### src/rtl/i2c_arb_pkg.sv
// ---------------------------------------------------------------------------
// i2c_arb_pkg
// Shared definitions for the I2C command arbiter: arbiter FSM state encoding,
// I2C address/data widths, and default watchdog limits.
// ---------------------------------------------------------------------------
package i2c_arb_pkg;

  localparam int ADDR_W            = 7;
  localparam int DATA_W            = 8;
  localparam int DEF_START_TIMEOUT = 1024;
  localparam int DEF_DONE_TIMEOUT  = 65536;

  typedef enum logic [2:0] {
    S_IDLE      = 3'd0,
    S_ISSUE     = 3'd1,
    S_WAIT_BUSY = 3'd2,
    S_WAIT_DONE = 3'd3,
    S_RESP      = 3'd4
  } arb_state_t;

endpackage

### src/rtl/i2c_rr_pick.sv
// ---------------------------------------------------------------------------
// i2c_rr_pick
// Combinational round-robin selector. The search starts one past the last
// granted index and walks upward with wrap-around; the first pending request
// found wins.
//
// Ports:
//   i_req        [NUM_REQ-1:0]  pending request vector
//   i_last_grant [IDX_W-1:0]    index granted most recently
//   o_winner     [IDX_W-1:0]    selected index (0 when nothing pending)
//   o_any_valid                 at least one request pending
// ---------------------------------------------------------------------------
module i2c_rr_pick #(
  parameter int NUM_REQ = 4,
  parameter int IDX_W   = $clog2(NUM_REQ)
) (
  input  logic [NUM_REQ-1:0] i_req,
  input  logic [IDX_W-1:0]   i_last_grant,
  output logic [IDX_W-1:0]   o_winner,
  output logic               o_any_valid
);

  logic             w_found;
  logic [IDX_W-1:0] w_winner;

  // Offsets 1..NUM_REQ from the last grant; the last grant itself is
  // examined last, so a lone requester can still win back-to-back.
  always_comb begin
    w_found  = 1'b0;
    w_winner = '0;
    for (int i = 1; i <= NUM_REQ; i++) begin
      if (!w_found && i_req[IDX_W'((int'(i_last_grant) + i) % NUM_REQ)]) begin
        w_found  = 1'b1;
        w_winner = IDX_W'((int'(i_last_grant) + i) % NUM_REQ);
      end
    end
  end

  assign o_winner    = w_winner;
  assign o_any_valid = w_found;

endmodule

### src/rtl/i2c_cmd_arbiter.sv
// ---------------------------------------------------------------------------
// i2c_cmd_arbiter
// Shares one I2C byte master between NUM_REQ requesters. A round-robin winner
// is latched in IDLE, its command is presented to the master with
// m_dataValid until the master reports busy, and the result (or a watchdog
// abort) is returned as a one-cycle rsp_valid pulse to that requester.
//
// Ports:
//   clk, rst                 clock; asynchronous active-low reset
//   req_valid/req_rw         per-requester command pending / 1=read
//   req_addr, req_din        packed 7-bit addresses / 8-bit write bytes
//   req_accept               one-cycle pulse: command captured
//   rsp_valid                one-cycle pulse: transaction finished
//   rsp_dout/ackErr/timeout  result, held between pulses
//   arb_busy                 FSM not idle
//   m_rw/m_addr/m_din/m_dataValid   command to master
//   m_dout/m_busy/m_ackErr/m_done   status from master
// ---------------------------------------------------------------------------
module i2c_cmd_arbiter
  import i2c_arb_pkg::*;
#(
  parameter int NUM_REQ       = 4,
  parameter int START_TIMEOUT = DEF_START_TIMEOUT,
  parameter int DONE_TIMEOUT  = DEF_DONE_TIMEOUT
) (
  input  logic                      clk,
  input  logic                      rst,
  input  logic [NUM_REQ-1:0]        req_valid,
  input  logic [NUM_REQ-1:0]        req_rw,
  input  logic [ADDR_W*NUM_REQ-1:0] req_addr,
  input  logic [DATA_W*NUM_REQ-1:0] req_din,
  output logic [NUM_REQ-1:0]        req_accept,
  output logic [NUM_REQ-1:0]        rsp_valid,
  output logic [DATA_W-1:0]         rsp_dout,
  output logic                      rsp_ackErr,
  output logic                      rsp_timeout,
  output logic                      arb_busy,
  output logic                      m_rw,
  output logic                      m_dataValid,
  output logic [ADDR_W-1:0]         m_addr,
  output logic [DATA_W-1:0]         m_din,
  input  logic [DATA_W-1:0]         m_dout,
  input  logic                      m_busy,
  input  logic                      m_ackErr,
  input  logic                      m_done
);

  localparam int IDX_W = $clog2(NUM_REQ);
  // One counter serves both phases, so START_TIMEOUT must not exceed
  // DONE_TIMEOUT. Limits are last-count values: expiry happens after exactly
  // TIMEOUT cycles spent in the waiting state.
  localparam int                WD_W      = $clog2(DONE_TIMEOUT + 1);
  localparam logic [WD_W-1:0]   START_LIM = WD_W'(START_TIMEOUT - 1);
  localparam logic [WD_W-1:0]   DONE_LIM  = WD_W'(DONE_TIMEOUT - 1);

  arb_state_t          r_state;
  logic [IDX_W-1:0]    r_grant;
  logic [IDX_W-1:0]    r_last_grant;
  logic [WD_W-1:0]     r_wd;
  logic [NUM_REQ-1:0]  r_req_accept;
  logic [NUM_REQ-1:0]  r_rsp_valid;
  logic [DATA_W-1:0]   r_rsp_dout;
  logic                r_rsp_ackErr;
  logic                r_rsp_timeout;
  logic                r_m_rw;
  logic                r_m_dataValid;
  logic [ADDR_W-1:0]   r_m_addr;
  logic [DATA_W-1:0]   r_m_din;

  logic [IDX_W-1:0]    w_winner;
  logic                w_any_valid;
  logic [WD_W-1:0]     w_wd_inc;
  logic [NUM_REQ-1:0]  w_win_onehot;
  logic [NUM_REQ-1:0]  w_grant_onehot;
  logic [ADDR_W-1:0]   w_addr [NUM_REQ];
  logic [DATA_W-1:0]   w_din  [NUM_REQ];

  for (genvar g = 0; g < NUM_REQ; g++) begin : g_unpack
    assign w_addr[g] = req_addr[g*ADDR_W +: ADDR_W];
    assign w_din[g]  = req_din[g*DATA_W +: DATA_W];
  end

  i2c_rr_pick #(
    .NUM_REQ (NUM_REQ),
    .IDX_W   (IDX_W)
  ) u_rr_pick (
    .i_req        (req_valid),
    .i_last_grant (r_last_grant),
    .o_winner     (w_winner),
    .o_any_valid  (w_any_valid)
  );

  // Saturating increment: the watchdog never wraps back to zero.
  assign w_wd_inc       = (&r_wd) ? r_wd : r_wd + WD_W'(1);
  assign w_win_onehot   = NUM_REQ'(1) << w_winner;
  assign w_grant_onehot = NUM_REQ'(1) << r_grant;

  always_ff @(posedge clk or negedge rst) begin
    if (!rst) begin
      r_state       <= S_IDLE;
      r_grant       <= '0;
      r_last_grant  <= IDX_W'(NUM_REQ - 1);
      r_wd          <= '0;
      r_req_accept  <= '0;
      r_rsp_valid   <= '0;
      r_rsp_dout    <= '0;
      r_rsp_ackErr  <= 1'b0;
      r_rsp_timeout <= 1'b0;
      r_m_rw        <= 1'b0;
      r_m_dataValid <= 1'b0;
      r_m_addr      <= '0;
      r_m_din       <= '0;
    end else begin
      r_req_accept <= '0;
      r_rsp_valid  <= '0;
      case (r_state)
        S_IDLE: begin
          // Requests are only looked at here, so anything that appears and
          // vanishes while a transaction runs is never granted.
          if (w_any_valid && !m_busy) begin
            r_grant      <= w_winner;
            r_m_rw       <= req_rw[w_winner];
            r_m_addr     <= w_addr[w_winner];
            r_m_din      <= w_din[w_winner];
            r_req_accept <= w_win_onehot;
            r_state      <= S_ISSUE;
          end
        end
        S_ISSUE: begin
          // Registered, so m_dataValid rises the cycle after req_accept.
          r_m_dataValid <= 1'b1;
          r_wd          <= '0;
          r_state       <= S_WAIT_BUSY;
        end
        S_WAIT_BUSY: begin
          if (m_busy) begin
            r_m_dataValid <= 1'b0;
            r_wd          <= '0;
            r_state       <= S_WAIT_DONE;
          end else if (r_wd >= START_LIM) begin
            r_m_dataValid <= 1'b0;
            r_rsp_valid   <= w_grant_onehot;
            r_rsp_dout    <= '0;
            r_rsp_ackErr  <= 1'b0;
            r_rsp_timeout <= 1'b1;
            r_state       <= S_RESP;
          end else begin
            r_wd <= w_wd_inc;
          end
        end
        S_WAIT_DONE: begin
          // m_done is tested first so it beats a watchdog expiring in the
          // same cycle.
          if (m_done) begin
            r_rsp_valid   <= w_grant_onehot;
            r_rsp_dout    <= m_dout;
            r_rsp_ackErr  <= m_ackErr;
            r_rsp_timeout <= 1'b0;
            r_state       <= S_RESP;
          end else if (r_wd >= DONE_LIM) begin
            r_m_dataValid <= 1'b0;
            r_rsp_valid   <= w_grant_onehot;
            r_rsp_dout    <= '0;
            r_rsp_ackErr  <= 1'b0;
            r_rsp_timeout <= 1'b1;
            r_state       <= S_RESP;
          end else begin
            r_wd <= w_wd_inc;
          end
        end
        S_RESP: begin
          // rsp_valid is high during this cycle; advance the round-robin
          // pointer only once the transaction is complete.
          r_last_grant <= r_grant;
          r_state      <= S_IDLE;
        end
        default: begin
          r_m_dataValid <= 1'b0;
          r_state       <= S_IDLE;
        end
      endcase
    end
  end

  assign req_accept  = r_req_accept;
  assign rsp_valid   = r_rsp_valid;
  assign rsp_dout    = r_rsp_dout;
  assign rsp_ackErr  = r_rsp_ackErr;
  assign rsp_timeout = r_rsp_timeout;
  assign arb_busy    = (r_state != S_IDLE);
  assign m_rw        = r_m_rw;
  assign m_dataValid = r_m_dataValid;
  assign m_addr      = r_m_addr;
  assign m_din       = r_m_din;

endmodule

### config.mk
export PLATFORM = asap7
export DESIGN_NAME = i2c_cmd_arbiter
export DESIGN_NICKNAME = d
export VERILOG_FILES = /design/src/rtl/i2c_arb_pkg.sv /design/src/rtl/i2c_rr_pick.sv /design/src/rtl/i2c_cmd_arbiter.sv
export SDC_FILE = /design/constraint.sdc
export NUM_CORES = 1
export LEC_CHECK = 0
export BUFFER_PORTS_ARGS = -buffer_cell BUFx3_ASAP7_75t_R
export CAP_MARGIN = 10
export CORE_MARGIN = 2.5
export CORE_UTILIZATION = 45
export CORNER = BC
export DETAILED_ROUTE_END_ITERATION = 16
export GPL_TIMING_DRIVEN = 0
export PLACE_DENSITY = 0.81
export SYNTH_ARGS = -nofsm -noshare
export SYNTH_HDL_FRONTEND = slang
export SYNTH_HIERARCHICAL = 1
export SYNTH_MINIMUM_KEEP_SIZE = 0
export SYNTH_SLANG_ARGS = --single-unit
### constraint.sdc
# times in ps, capacitances in fF
create_clock -name clk -period 350 [get_ports clk]
set_input_delay 52.5 -clock clk [delete_from_list [all_inputs] [get_ports clk]]
set_output_delay 52.5 -clock clk [all_outputs]
set_load 1 [all_outputs]
### asap7_excerpts/config.mk
# From asap7/config.mk (excerpt)
# A value set with ?= is a default, which the design's own settings replace.
export DONT_USE_CELLS          = *x1p*_ASAP7* *xp*_ASAP7*
export DONT_USE_CELLS          += SDF* ICG*
export MIN_ROUTING_LAYER       ?= M2
export MIN_CLK_ROUTING_LAYER   ?= M4
export MAX_ROUTING_LAYER       ?= M7
### asap7_excerpts/tech.lef
# From asap7/lef/asap7_tech_1x_201209.lef (excerpt)
LAYER M1
  TYPE ROUTING ;
  DIRECTION VERTICAL ;
  PITCH 0.036 ;
  WIDTH 0.018 ;
END M1
LAYER M2
  TYPE ROUTING ;
  DIRECTION HORIZONTAL ;
  WIDTH 0.018 ;
  PITCH 0.045 0.036 ;
END M2
LAYER M3
  TYPE ROUTING ;
  DIRECTION VERTICAL ;
  PITCH 0.036 ;
  WIDTH 0.018 ;
END M3
LAYER M4
  TYPE ROUTING ;
  DIRECTION HORIZONTAL ;
  PITCH 0.048 ;
  WIDTH 0.024 ;
END M4
LAYER M5
  TYPE ROUTING ;
  DIRECTION VERTICAL ;
  PITCH 0.048 ;
  WIDTH 0.024 ;
END M5
LAYER M6
  TYPE ROUTING ;
  DIRECTION HORIZONTAL ;
  PITCH 0.064 ;
  WIDTH 0.032 ;
END M6
LAYER M7
  TYPE ROUTING ;
  DIRECTION VERTICAL ;
  PITCH 0.064 ;
  WIDTH 0.032 ;
  TYPE ROUTING ;
  DIRECTION VERTICAL ;
END M7
# From asap7/lef/asap7sc7p5t_28_R_1x_220121a.lef (excerpt)
SITE asap7sc7p5t
  CLASS CORE ;
  SIZE 0.054 BY 0.270 ;
END asap7sc7p5t
### asap7_excerpts/setRC.tcl
# From asap7/setRC.tcl (excerpt)
# kohm/um and fF/um, for estimates until the routed wires are extracted.
set_layer_rc -layer M2 -resistance 4.62311E-02 -capacitance 1.84542E-01
set_layer_rc -layer M3 -resistance 3.63251E-02 -capacitance 1.53955E-01
set_layer_rc -layer M4 -resistance 2.03083E-02 -capacitance 1.89434E-01
set_layer_rc -layer M5 -resistance 1.93005E-02 -capacitance 1.71593E-01
set_layer_rc -layer M6 -resistance 1.18619E-02 -capacitance 1.76146E-01
set_layer_rc -layer M7 -resistance 1.25311E-02 -capacitance 1.47030E-01
set_wire_rc -signal -resistance 3.23151E-02 -capacitance 1.73323E-01
set_wire_rc -clock -resistance 5.13971E-02 -capacitance 1.44549E-01
### asap7_excerpts/cells.lib
/* Excerpt of the cell library that the flow read, with its values unchanged. Cells: for some kinds
   of gate, the type with the most total area after synthesis (run 1). It also covers part of the
   worst setup path after layout (run 1). Delay tables are given for some arcs of that path, cut to
   the rows and columns near its slews and loads. Of an arc's conditions, only those that set its
   delay on the path are kept. The other tables are samples, cut to their first index points. All
   files have the units and conditions of the first. Everything else is left out. */
/* asap7/lib/NLDM/asap7sc7p5t_AO_RVT_FF_nldm_211120.lib.gz */
library (asap7sc7p5t_AO_RVT_FF_nldm_211120) {
  delay_model : table_lookup;
  capacitive_load_unit (1,ff);
  leakage_power_unit : "1pW";
  time_unit : "1ps";
  voltage_unit : "1V";
  nom_temperature : 0;
  nom_voltage : 0.77;
  operating_conditions (PVT_0P77V_0C) {
    process : 1;
    temperature : 0;
    voltage : 0.77;
  }
  lu_table_template (delay_template_7x7_x1) {
    variable_1 : input_net_transition;
    variable_2 : total_output_net_capacitance;
  }
  cell (AO32x1_ASAP7_75t_R) {
    area : 0.11664;
    pin (Y) {
      direction : output;
      function : "(A1 * A2 * A3) + (B1 * B2)";
      timing () {
        related_pin : "B1";
        timing_sense : positive_unate;
        timing_type : combinational;
        when : "(A1 * A2 * !A3 * B2)";
        cell_fall (delay_template_7x7_x1) {
          index_1 ("5, 10");
          index_2 ("0.72, 1.44");
          values ( \
            "20.4311, 22.8672", \
            "21.7358, 24.1981" \
          );
        }
      }
    }
    pin (A1) {
      direction : input;
      capacitance : 0.555933;
    }
    pin (A2) {
      direction : input;
      capacitance : 0.469737;
    }
    pin (A3) {
      direction : input;
      capacitance : 0.517448;
    }
    pin (B1) {
      direction : input;
      capacitance : 0.485909;
    }
    pin (B2) {
      direction : input;
      capacitance : 0.443089;
    }
  }
}
/* asap7/lib/NLDM/asap7sc7p5t_INVBUF_RVT_FF_nldm_220122.lib.gz */
library (asap7sc7p5t_INVBUF_RVT_FF_nldm_211120) {
  lu_table_template (delay_template_7x7_x1) {
    variable_1 : input_net_transition;
    variable_2 : total_output_net_capacitance;
  }
  cell (BUFx2_ASAP7_75t_R) {
    area : 0.0729;
    pin (Y) {
      direction : output;
      function : "A";
      timing () {
        related_pin : "A";
        timing_sense : positive_unate;
        timing_type : combinational;
        cell_fall (delay_template_7x7_x1) {
          index_1 ("5, 10, 20, 40, 80");
          index_2 ("2.88, 5.76, 11.52");
          values ( \
            "15.6055, 19.421, 26.363", \
            "17.2451, 21.0313, 27.9712", \
            "20.3794, 24.1683, 31.066", \
            "25.2633, 29.1814, 36.1697", \
            "32.0679, 36.0939, 43.2757" \
          );
        }
      }
    }
    pin (A) {
      direction : input;
      capacitance : 0.577042;
    }
  }
  cell (INVx1_ASAP7_75t_R) {
    area : 0.04374;
    leakage_power () {
      value : 32.6162;
    }
    pin (Y) {
      direction : output;
      function : "!A";
      timing () {
        related_pin : "A";
        timing_sense : negative_unate;
        timing_type : combinational;
        cell_fall (delay_template_7x7_x1) {
          index_1 ("10, 20, 40");
          index_2 ("2.88, 5.76");
          values ( \
            "11.3697, 17.9746", \
            "14.3589, 21.2492", \
            "18.6943, 27.2499" \
          );
        }
      }
    }
    pin (A) {
      direction : input;
      capacitance : 0.683716;
    }
  }
}
/* asap7/lib/NLDM/asap7sc7p5t_OA_RVT_FF_nldm_211120.lib.gz */
library (asap7sc7p5t_OA_RVT_FF_nldm_211120) {
  lu_table_template (delay_template_7x7_x1) {
    variable_1 : input_net_transition;
    variable_2 : total_output_net_capacitance;
  }
  cell (OA211x2_ASAP7_75t_R) {
    area : 0.11664;
    leakage_power () {
      value : 109.87;
    }
    pin (Y) {
      direction : output;
      function : "(A1 * B * C) + (A2 * B * C)";
    }
    pin (A1) {
      direction : input;
      capacitance : 0.541166;
    }
    pin (A2) {
      direction : input;
      capacitance : 0.570419;
    }
    pin (B) {
      direction : input;
      capacitance : 0.437017;
    }
    pin (C) {
      direction : input;
      capacitance : 0.447261;
    }
  }
  cell (OA21x2_ASAP7_75t_R) {
    area : 0.10206;
    pin (Y) {
      direction : output;
      function : "(A1 * B) + (A2 * B)";
      timing () {
        related_pin : "B";
        timing_sense : positive_unate;
        timing_type : combinational;
        when : "(A1 * !A2)";
        cell_rise (delay_template_7x7_x1) {
          index_1 ("10, 20");
          index_2 ("1.44, 2.88, 5.76");
          values ( \
            "17.1387, 19.688, 24.067", \
            "18.9316, 21.4773, 25.8598" \
          );
        }
      }
    }
    pin (A1) {
      direction : input;
      capacitance : 0.618357;
    }
    pin (A2) {
      direction : input;
      capacitance : 0.64849;
    }
    pin (B) {
      direction : input;
      capacitance : 0.636321;
    }
  }
}
/* asap7/lib/NLDM/asap7sc7p5t_SIMPLE_RVT_FF_nldm_211120.lib.gz */
library (asap7sc7p5t_SIMPLE_RVT_FF_nldm_250407) {
  lu_table_template (delay_template_7x7) {
    variable_1 : input_net_transition;
    variable_2 : total_output_net_capacitance;
  }
  cell (AND2x2_ASAP7_75t_R) {
    area : 0.08748;
    pin (Y) {
      direction : output;
      function : "(A * B)";
      timing () {
        related_pin : "B";
        timing_sense : positive_unate;
        timing_type : combinational;
        cell_fall (delay_template_7x7) {
          index_1 ("10, 20, 40, 80");
          index_2 ("1.44, 2.88");
          values ( \
            "15.5715, 17.8149", \
            "18.7696, 20.9977", \
            "23.5796, 25.9486", \
            "30.38, 32.9329" \
          );
        }
      }
    }
    pin (A) {
      direction : input;
      capacitance : 0.565527;
    }
    pin (B) {
      direction : input;
      capacitance : 0.577011;
    }
  }
  cell (NAND2x1_ASAP7_75t_R) {
    area : 0.08748;
    cell_leakage_power : 73.0228;
    leakage_power () {
      value : 73.0228;
    }
    pin (Y) {
      direction : output;
      function : "(!A) + (!B)";
    }
    pin (A) {
      direction : input;
      capacitance : 1.07898;
    }
    pin (B) {
      direction : input;
      capacitance : 1.08055;
    }
  }
}
/* asap7/lib/NLDM/asap7sc7p5t_SEQ_RVT_FF_nldm_220123.lib */
library (asap7sc7p5t_SEQ_RVT_FF_nldm_220123) {
  lu_table_template (delay_template_7x7) {
    variable_1 : input_net_transition;
    variable_2 : total_output_net_capacitance;
  }
  power_lut_template (passive_power_template_7x1) {
    variable_1 : input_transition_time;
  }
  cell (DFFASRHQNx1_ASAP7_75t_R) {
    area : 0.37908;
    leakage_power () {
      value : 190.671;
    }
    pin (QN) {
      direction : output;
      function : "IQN";
      timing () {
        related_pin : "CLK";
        timing_sense : non_unate;
        timing_type : rising_edge;
        cell_rise (delay_template_7x7) {
          index_1 ("10, 20");
          index_2 ("0.72, 1.44, 2.88");
          values ( \
            "38.459, 42.001, 47.8334", \
            "41.1668, 44.7092, 50.5411" \
          );
        }
      }
    }
    pin (CLK) {
      direction : input;
      capacitance : 0.503152;
      internal_power () {
        when : "(!D * !RESETN * !SETN * !QN)";
        rise_power (passive_power_template_7x1) {
          index_1 ("5, 10");
          values ( \
            "0.3345, 0.32966" \
          );
        }
      }
    }
    pin (D) {
      direction : input;
      capacitance : 0.623429;
    }
    pin (RESETN) {
      direction : input;
      capacitance : 0.802909;
    }
    pin (SETN) {
      direction : input;
      capacitance : 1.16446;
    }
    ff (IQN,IQNN) {
      clear : "!SETN";
      clocked_on : "CLK";
      next_state : "!D";
      preset : "!RESETN";
    }
  }
}
# Cells and area after synthesis (run 1), for the excerpt's cell types
# cell_type count total_area_um2
set synth_cell_usage {}
lappend synth_cell_usage {DFFASRHQNx1 59 22.366}
lappend synth_cell_usage {INVx1 94 4.112}
lappend synth_cell_usage {OA211x2 35 4.082}
lappend synth_cell_usage {NAND2x1 38 3.324}
lappend synth_cell_usage {OA21x2 25 2.552}
lappend synth_cell_usage {BUFx2 19 1.385}
lappend synth_cell_usage {AO32x1 11 1.283}
lappend synth_cell_usage {AND2x2 6 0.525}
lappend synth_cell_usage {{types not in the excerpt (26)} 125 13.064}
lappend synth_cell_usage {{all cells} 412 52.692}

# Worst setup path after layout (run 1), arc by arc
# With extracted wires. A load is pins plus wire; the timer also models wire resistance, so a delay can differ from the table's value at that load.
dict set report layout_launch {
  path_kind {flip-flop to flip-flop}
  launch_clk_at_ps 44.9
}
# cell_type arc edges input_wire_delay_ps input_slew_ps output_load_fF arc_delay_ps
set layout_path_arcs {}
lappend layout_path_arcs {DFFASRHQNx1 {CLK to QN} {rise to rise} 0.0 15.0 0.79 40.1}
lappend layout_path_arcs {INVx1 {A to Y} {rise to fall} 0.1 13.6 4.45 15.8}
lappend layout_path_arcs {AND2x2 {B to Y} {fall to fall} 0.5 25.5 1.07 19.5}
lappend layout_path_arcs {AO21x1 {B to Y} {fall to fall} 0.1 6.7 0.72 15.3}
lappend layout_path_arcs {AO32x1 {B1 to Y} {fall to fall} 0.1 7.3 0.71 21.0}
lappend layout_path_arcs {AO21x1 {B to Y} {fall to fall} 0.1 8.5 0.77 15.9}
lappend layout_path_arcs {BUFx2 {A to Y} {fall to fall} 0.1 7.3 3.72 17.1}
lappend layout_path_arcs {BUFx2 {A to Y} {fall to fall} 0.9 13.5 11.20 27.9}
lappend layout_path_arcs {BUFx2 {A to Y} {fall to fall} 1.2 33.0 6.85 28.0}
lappend layout_path_arcs {OA211x2 {A1 to Y} {fall to fall} 1.4 22.4 1.65 26.3}
lappend layout_path_arcs {OAI21x1 {A2 to Y} {fall to rise} 0.3 11.8 0.76 9.2}
lappend layout_path_arcs {OA21x2 {B to Y} {rise to rise} 0.1 13.9 0.67 16.5}
dict set report layout_capture {
  arrival_ps 302.3
  required_time_ps 381.1
  path_slack_ps 78.8
}

==> qor.yml, run 1 <==
drt:
  drc_errors: 0
  final_antenna_net_count: 0
  viasPerCell: 6.43
  wl_per_cell_um: 2.00
  dr.pass1.iters: 4
  routed_wl_mm: 1.36
  drt_iter0_drc: 139
  vias: 4370
cts:
  postCtsHoldBufs: 0
  cts_tree: "built"
  cts_buffer_depth: 2
  insertion_delay_ps: 45
  htreeDepth: 3
  clkSlewWorstSetupHoldPaths_ps: 15
  cts_made_buffers: 9
  root_buffer: "BUFx4"
  cts_resized: 0
  postCtsSetupBuffers: 0
  clkSinkCount: 59
cells_and_area:
  nets: 678
  final_layout_size_suffix_gt1_share_pct: 39.9
  fin_util_pct: 61.8
  final_area_um2: 69.9
  syn2layout_area_growth_pct: 32.7
  diodes: 0
place:
  gp_congestion: 0.559
  port_buffers: 116
  dp_hpwl_mm: 1.12
  placed_cell_area_um2: 67.7
logic_synthesis:
  synth_top_area_share_pct: 42.4
  seq_area_frac_synth_pct: 42.4
  yosysWarnings: 33
  yosysUniqueCellTypes: 34
  syn_avg_cell_area_um2: 0.128
  ys_ff_latch: 59
  synth_area_leaders: "DFFASRHQNx1 (42%), INVx1 (7.8%), OA211x2 (7.7%), NAND2x1 (6.3%), OAI21x1 (4.9%)"
  synth_largest_area_cell: "DFFASRHQNx1"
  synth_cells: 412
  synth_area_um2: 52.7
sta:
  fin_crit_ps: 271
  setup_viol_count_final: 0
  rsz0062_at_grt: "false"
  tns_ps: 0
  worst_slew_pin_slew_ps: 167
  slew_headroom_pct: 47.7
  hold_viol_final: 0
  fin_crit_sh_pct: 77.5
  hold_ws_ps: 17.8
  slew_violations: 0
  clock_skew_ps: 2.94
  fmax_ghz: 3.69
worst_setup_path:
  r2r-start: "r_last_grant[1]"
  r2r_cells: 11
  slowest_stage: "DFFASRHQNx1"
  cp_slowest_stage_delay_ps: 40
  crit_path_max_fanout: 10
  reg2reg_setup_slack_ps: 79
  required_ps: 381
  r2r-end: "m_din[2]"
  path_cells: "INVx1, AND2x2, AO21x1, AO32x1, AO21x1, BUFx2, BUFx2, BUFx2, OA211x2, OAI21x1, OA21x2"
  critPathMostFrequentCell: "BUFx2"
  critPathLaunchType: "register"
  crit_arrival_ps: 302
  crit_path_end_kind: "register"
  crit_type: "reg2reg"
floorplan:
  core_um2: 113
  num_rows: 39
  initial_utilization_pct: 46.6
  dieArea_um2: 250
  die_y_um: 15.8
  die_w_um: 15.8
  io_pins: 117
power:
  powerDensity_nw_per_um2: 19800
  ir_worst_vdd_mv: 7.96
  p_leak_nw: 36.7
grt:
  overflow: 0
  grt_pass1_vias: 4098
  grt_pass1_wl_mm: 2.09
  grt_usage_pct: 6.54
  grt_max_degree: 60
job:
  drv_cap: 0
outcome:
  outcome: "finished clean"
hold_path:
  hold_class: "in2async"
[through the flow]
stage / worst slack, ps / std cells / total power, mW
6_report: 78.8 / 680 / 1.38
5_1_grt: 72.1 / 680 / 1.44
4_1_cts: 80.7 / 680 / 1.39
3_5_place_dp: 74.9 / 664 / 1.14
3_3_place_gp: 76.8 / 664 / 1.13
2_1_floorplan: 101 / 470 / 0.938
[worst max path at each step]
stage          slack, ps  cells after the start       startpoint        end
6_report              79                     11  r_last_grant[1]   m_din[2]
3_3_place_gp          77                     11     req_valid[3]   m_din[4]
5_1_grt               72                     11  r_last_grant[1]   m_din[4]
4_1_cts               81                     11  r_last_grant[1]   m_din[4]
2_1_floorplan        101                     11  r_last_grant[1]  m_addr[0]
3_5_place_dp          75                     11     req_valid[3]  m_addr[3]
[layout by cell type, fill, tap and decap left out, types with 6 or more instances in the layout]
cell	n
BUFx4	9
OA211x2	35
AO32x1	11
OR4x1	8
INVx1	94
AND2x2	6
DFFASRHQNx1	59
NAND2x1	38
TIEHIx1	59
BUFx2	20
BUFx3	118
AO21x1	16
AND3x1	18
OR3x1	10
OA21x2	25
OAI21x1	22
AOI21x1	11
[power by group]
group          internal [mW]  switching [mW]  total, mW  leakage (nW)
registers              0.324          0.0379      0.362          6.51
logic                  0.371           0.396      0.767          28.3
clock network          0.162          0.0936      0.256          1.94
[critical path: cells and delay by family (launching register included)]
kind	cells	cell delay, ps
AOI/OAI and AO/OA	6	104
and+or+nand+nor	1	19
DFF	1	40
buffers and inverters	4	89
[area by class of cell]
class	instances	area [um2]
Clock buffer	15	2.16
Timing Repair Buffer	116	10.1
Sequential cell	59	22.4
Multi-Input combinational cell	233	24.1
Clock inverter	1	0.0875
Tie cell	59	2.58
Fill cell	625	43.3
Inverter	96	4.32
Tap cell	78	2.27
Buffer	23	1.85
[kinds of logic after synthesis]
family	Yosys count	synth area share [%]
compound gates	123	25.7
buf+inv	119	11.7
simple gates	110	20.0
flops	59	42.4
other cells	1	0.0830
[cells in the mapped netlist]
library cell  count
INVx8             1
NAND2x1          38
OA21x2           25
AND4x2            2
AO21x1           16
OAI21x1          22
AND3x1           18
AO32x1           11
BUFx3             2
OR3x4             3
AND2x2            6
NAND3x1           1
OR5x2             1
INVx2             1
BUFx2            19
OR4x2             3
OR2x4             3
AOI21x1          11
BUFx6f            2
OR5x1             4
AND4x1            1
OR4x1             8
NOR2x1            5
AND5x1            1
OR3x2             2
AO21x2            1
AOI22x1           2
TIEHIx1           1
DFFASRHQNx1      59
OR2x2             2
OA211x2          35
INVx1            94
OR3x1            10
NOR3x1            2
[registers in the layout, indices dropped and copies added (netlist names)]
register and cells:
r_wd 17, m_dataValid 1, m_addr 7, r_grant 2, req_accept 4, r_last_grant 2
r_state 3, rsp_timeout 1, rsp_dout 8, rsp_ackErr 1, rsp_valid 4, m_rw 1
m_din 8
[per-layer routing]
layer / wire, um / share of wire, % / vias up / global-route usage (%)
M7: 0 / 0 / - / 0
M6: 0 / 0 / 0 / 0
M5: 91 / 6.7 / 2 / 3.13
M4: 271 / 20 / 51 / 6.02
M3: 560 / 41 / 333 / 11.2
M2: 438 / 32 / 2290 / 12.3
M1: - / - / 1694 / -
Note: power is estimated with default switching activity, not from simulation.
==> run 2, diff against run 1 <==
ABC_AREA = 1   (was unset)
PLACE_DENSITY = 0.8   (was 0.81)
clock period = 270 ps   (was 350 ps; I/O delays follow)
==> qor.yml, run 2 <==
sta:
  slew_violations: 0
  slew_headroom_pct: 46.8
  fin_crit_ps: 281
  tns_ps: -117
  worst_slew_pin_slew_ps: 170
  setup_viol_count_final: 16
  clock_skew_ps: 2.76
  fin_crit_sh_pct: 104
  hold_viol_final: 0
  rsz0062_at_grt: "true"
  fmax_ghz: 3.56
  worst_slack_ps: -10.7
logic_synthesis:
  synth_area_leaders: "DFFASRHQNx1 (37%), OA21x2 (14%), NAND2x1 (6.6%), INVx1 (6.2%), NOR2x1 (5.3%)"
  synth_common_cells: "INVx1 (87), OA21x2 (84), DFFASRHQNx1 (59)"
  yosysWarnings: 33
  synth_cells: 481
  synth-xor-area-share_pct: 0.550
  synthSimpleGateAreaFrac_pct: 23.9
  synth_comb_area_leader: "compound AO/OA/AOI/OAI gates"
  ys.flop_type: "DFFASRHQNx1"
  synth_fa_ha_area_share_pct: 0
  synth_area_um2: 60.9
  yosysMostFrequentCell: "INVx1"
  synth_top_area_share_pct: 36.7
  yosysUniqueCellTypes: 26
  ys_ff_latch: 59
  syn_avg_cell_area_um2: 0.127
  async_flop_share_pct: 100
  synth_largest_area_cell: "DFFASRHQNx1"
  synth_compound_area_share_pct: 29.1
  seq_area_frac_synth_pct: 36.7
place:
  gp_congestion: 0.555
  place_inst: 738
  placed_cell_area_um2: 76.1
  dp_hpwl_mm: 1.22
  port_buffers: 115
worst_setup_path:
  required_ps: 303
  reg2reg_setup_slack_ps: -11
  crit_arrival_ps: 313
  crit_type: "reg2reg"
  crit_path_end_kind: "register"
  r2r-start: "r_last_grant[0]"
  r2r-end: "m_addr[1]"
  r2r_cells: 15
  crit_path_max_fanout: 10
  critPathLaunchType: "register"
cells_and_area:
  final_cell_mix: "BUFx3 (130), OA21x2 (84), INVx1 (82)"
  layout_commonest_cell: "BUFx3"
  diodes: 0
  final_area_um2: 81.1
  largest_reg_flops: 17
  nets: 765
  layout.cells.non_filler: 773
  fill_cells: 733
  final-seq-area_um2: 22.4
  final_layout_size_suffix_gt1_share_pct: 43.4
  multi_input_area_um2: 32.9
  syn2layout_area_growth_pct: 33.0
  top_register: "r_wd"
hold_path:
  hold_class: "in2reg"
  hold_depth: 3
  hold_start: "m_dout[5]"
  hold_end: "rsp_dout[5]"
grt:
  grt_usage_pct: 6.61
  grt_pass1_vias: 4704
  overflow: 0
  grt_pass1_wl_mm: 2.36
  grt_max_degree: 60
cts:
  cts_made_buffers: 9
  postCtsHoldBufs: 0
  clkSinkCount: 59
  cts_buffer_depth: 2
  cts_tree: "built"
  root_buffer: "BUFx4"
  htreeDepth: 3
  insertion_delay_ps: 47
  clkSlewWorstSetupHoldPaths_ps: 17
power:
  ir_worst_vdd_mv: 9.82
  power_frac_comb_pct: 71.7
  p_seq_share_pct: 18.0
  p_clk_share_pct: 10.3
  powerDensity_nw_per_um2: 32200
  p_sw_mw: 1.06
  internal_power_mw: 1.55
  p_leak_nw: 44.3
  swShare_pct: 40.6
job:
  drv_cap: 0
floorplan:
  num_rows: 42
  die_y_um: 16.6
  io_pins: 117
  core_um2: 131
  dieArea_um2: 277
  die_w_um: 16.6
  initial_utilization_pct: 46.5
drt:
  routed_wl_mm: 1.52
  viasPerCell: 6.29
  drc_errors: 0
  wl_per_cell_um: 1.96
  dr.pass1.iters: 3
  final_antenna_net_count: 0
  drt_iter0_drc: 58
  vias: 4864
outcome:
  outcome: "finished with violations"
  violations: "setup timing"
-- run 2: changes by cell type after synthesis, sizes merged, moves of 11 or more --
cell,change
AO32,-11
NAND2,+21
NOR2,+38
OA21,+59
OA211,-35
OR3,-15
OR4,-11
-- run 2: per-layer routing --
layer	global-route usage [%]	routed length (um)	vias to the layer above
M4	3.15	180	91
M7	0	0	-
M3	12.7	702	280
M5	4.12	124	0
M6	0	0	0
M1	-	-	1889
M2	12.6	507	2604
-- run 2: cell type report --
| type | instances | share of cell area (%) |
|---|---|---|
| multi-input combinational | 312 | 40.5 |
| sequential | 59 | 27.6 |
| timing repair buffer | 134 | 14.9 |
| inverter | 91 | 5.22 |
| buffer | 18 | 3.33 |
| tie | 59 | 3.18 |
| tap | 84 | 3.02 |
| clock buffer | 12 | 1.73 |
| clock inverter | 4 | 0.486 |
-- run 2: cell families after synthesis --
| group | Yosys count |
|---|---|
| buffers and inverters | 109 |
| DFF | 59 |
| other | 1 |
| and+or+nand+nor | 144 |
| xor gates and xnor gates | 2 |
| AOI/OAI and AO/OA | 166 |
-- run 2: stage by stage --
| stage | utilization (%) | hold slack (ps) | setup slack [ps] | power, mW |
|---|---|---|---|---|
| 2_1_floorplan | - | 14.7 | 0.557 | 1.77 |
| 3_3_place_gp | 58.1 | 37.0 | -14.9 | 2.05 |
| 3_5_place_dp | 58.1 | 37.5 | -18.0 | 2.06 |
| 4_1_cts | 61.5 | 2.21 | -7.81 | 2.59 |
| 5_1_grt | 61.8 | 1.26 | -14.9 | 2.70 |
| 6_report | 61.8 | 3.78 | -10.7 | 2.61 |
-- run 2: worst max path at each step --
stage                     end  slack [ps]  cells past startpoint       startpoint
global placement    m_addr[1]         -15                     15  r_last_grant[0]
finish              m_addr[1]         -11                     15  r_last_grant[0]
global route        m_addr[1]         -15                     15  r_last_grant[0]
floorplan           m_addr[0]         0.6                     15  r_last_grant[0]
detailed placement  m_addr[4]         -18                     15  r_last_grant[0]
CTS                 m_addr[1]          -8                     15  r_last_grant[0]
-- run 2: worst max-delay path, stage by stage (launching register included) --
cell and delay [ps]:
DFFASRHQNx1 47, INVx2 16, BUFx12f 17, XNOR2x1 21, INVx3 12, BUFx6f 14, NAND2x2 6, NAND3x1 10
NOR2x1 11, AOI21x1 12, BUFx6f 18, BUFx12f 15, OA21x2 17, OA21x2 16, OA21x2 15, AO21x1 11
-- run 2: repair_timing --
item / in CTS / in global routing
endpoints found under the setup margin: 16 / 16
gates cloned: 3 / 0
setup buffers: 13 / 3
pin swaps: 13 / 11
gates resized for setup: 36 / 5
-- run 2: power groups by stage --
stage | logic (mW) | registers [mW] | clock network [mW]
floorplan | 1.30 | 0.470 | 0
global placement | 1.57 | 0.475 | 0
detailed placement | 1.59 | 0.477 | 0
CTS | 1.85 | 0.470 | 0.273
global route | 1.94 | 0.474 | 0.284
finish | 1.87 | 0.469 | 0.270
==> run 3, diff against run 2 <==
CORE_ASPECT_RATIO = 1.1   (was unset)
==> qor.yml, run 3 (synthesis results as in run 2) <==
cts:
  htreeDepth: 3
  postCtsHoldBufs: 0
  cts_tree: "built"
  cts_buffer_depth: 2
  clkSlewWorstSetupHoldPaths_ps: 17
  clkSinkCount: 59
  root_buffer: "BUFx4"
  cts_made_buffers: 9
  insertion_delay_ps: 46
floorplan:
  die_w_um: 16.1
  die_y_um: 17.2
  num_rows: 44
  core_um2: 131
  dieArea_um2: 277
  io_pins: 117
  initial_utilization_pct: 46.6
cells_and_area:
  fin_util_pct: 61.6
  syn2layout_area_growth_pct: 32.3
  final_cell_mix: "BUFx3 (129), OA21x2 (84), INVx1 (82)"
  diodes: 0
  final_layout_size_suffix_gt1_share_pct: 42.9
  top_register: "r_wd"
  largest_reg_flops: 17
  nets: 763
  layout_commonest_cell: "BUFx3"
worst_setup_path:
  critPathLaunchType: "register"
  required_ps: 303
  crit_path_max_fanout: 10
  r2r-end: "m_addr[2]"
  r2r_cells: 14
  r2r-start: "r_last_grant[0]"
  crit_path_end_kind: "register"
  crit_type: "reg2reg"
  reg2reg_setup_slack_ps: -3
  crit_arrival_ps: 306
power:
  p_seq_share_pct: 18.3
  internal_power_mw: 1.51
  ir_worst_vdd_mv: 12.4
  p_clk_share_pct: 10.4
  swShare_pct: 40.9
  p_leak_nw: 43.6
  p_sw_mw: 1.04
  power_frac_comb_pct: 71.2
  powerDensity_nw_per_um2: 31700
grt:
  grt_pass1_wl_mm: 2.35
  overflow: 0
  grt_max_degree: 60
  grt_usage_pct: 6.52
  grt_pass1_vias: 4666
sta:
  tns_ps: -17.9
  clock_skew_ps: 3.06
  fin_crit_ps: 273
  rsz0062_at_grt: "true"
  fmax_ghz: 3.66
  worst_slew_pin_slew_ps: 158
  fin_crit_sh_pct: 101
  hold_viol_final: 0
  setup_viol_count_final: 13
  worst_slack_ps: -3.43
  slew_violations: 0
  slew_headroom_pct: 50.6
hold_path:
  hold_end: "rsp_dout[0]"
  hold_depth: 3
  hold_class: "in2reg"
  hold_start: "m_dout[0]"
drt:
  wl_per_cell_um: 1.92
  drc_errors: 0
  final_antenna_net_count: 0
  viasPerCell: 6.09
  dr.pass1.iters: 2
  vias: 4720
  routed_wl_mm: 1.49
  drt_iter0_drc: 38
place:
  dp_hpwl_mm: 1.21
  gp_congestion: 0.553
  port_buffers: 115
outcome:
  violations: "setup timing"
  outcome: "finished with violations"
job:
  drv_cap: 0
[run 3: cell types whose count changed in the layout (fill, tap and decap cells not counted)]
cell     delta
NAND2x2     -2
BUFx12f     -1
BUFx3       -1
BUFx6f      -3
INVx4       +2
INVx2       -1
BUFx4f      +2
INVx5       -1
NAND2x1     +2
BUFx4       +1
[run 3: worst max path at each step]
| stage | startpoint | endpoint | cells after the start |
|---|---|---|---|
| after floorplan | r_last_grant[0] | m_addr[0] | 15 |
| after global placement | r_last_grant[1] | m_din[5] | 13 |
| after detailed placement | r_last_grant[1] | m_addr[2] | 13 |
| after CTS | r_last_grant[0] | m_addr[2] | 14 |
| after global routing | r_last_grant[0] | m_addr[2] | 15 |
| final | r_last_grant[0] | m_addr[2] | 14 |
[run 3: critical path, cell delays in order (launching register included)]
cell,delay [ps]
DFFASRHQNx1,47
INVx2,17
BUFx12f,17
XNOR2x1,21
BUFx3,17
NAND2x1,8
NAND3x1,12
NOR2x1,11
AOI21x1,11
BUFx6f,18
BUFx12f,16
OA21x2,16
OA21x2,15
OA21x2,15
AO21x1,12
[run 3: metrics by stage]
| step | hold slack [ps] | instances | power [mW] | area, um2 | setup slack, ps |
|---|---|---|---|---|---|
| after floorplan | 14.7 | 539 | 1.77 | 63.6 | 0.557 |
| after global placement | 37.0 | 742 | 2.04 | 76.2 | -16.9 |
| after detailed placement | 37.6 | 742 | 2.06 | 76.2 | -22.3 |
| after CTS | 1.51 | 774 | 2.56 | 80.5 | -3.79 |
| after global routing | 1.26 | 775 | 2.65 | 80.6 | -10.7 |
| final | 3.59 | 775 | 2.56 | 80.6 | -3.43 |
[run 3: cell type report]
| cell class | instances | area [um2] |
|---|---|---|
| Tie cell | 59 | 2.58 |
| Multi-Input combinational cell | 312 | 32.7 |
| Timing Repair Buffer | 132 | 11.8 |
| Inverter | 91 | 4.26 |
| Fill cell | 717 | 50.3 |
| Clock inverter | 4 | 0.379 |
| Buffer | 18 | 2.55 |
| Tap cell | 88 | 2.57 |
| Sequential cell | 59 | 22.4 |
| Clock buffer | 12 | 1.40 |
[run 3: routing by layer]
layer | global-route usage [%] | wire length, um
M2 | 12.2 | 484
M3 | 12.2 | 682
M4 | 4.54 | 221
M5 | 3.20 | 102
M6 | 0 | 0
M7 | 0 | 0
[run 3: timing repair]
| item | CTS | global route |
|---|---|---|
| pin swaps | 5 | 1 |
| setup endpoints to repair | 16 | 16 |
| gates resized for setup | 37 | 2 |
| gates cloned | 6 | 0 |
| setup buffers | 10 | 1 |
[run 3: power groups by stage]
| stage | Sequential, mW | Combinational [mW] | Clock, mW |
|---|---|---|---|
| final | 0.469 | 1.82 | 0.266 |
| after global routing | 0.474 | 1.90 | 0.282 |
| after CTS | 0.470 | 1.82 | 0.270 |
| after detailed placement | 0.477 | 1.59 | 0 |
| after global placement | 0.475 | 1.57 | 0 |
| after floorplan | 0.470 | 1.30 | 0 |
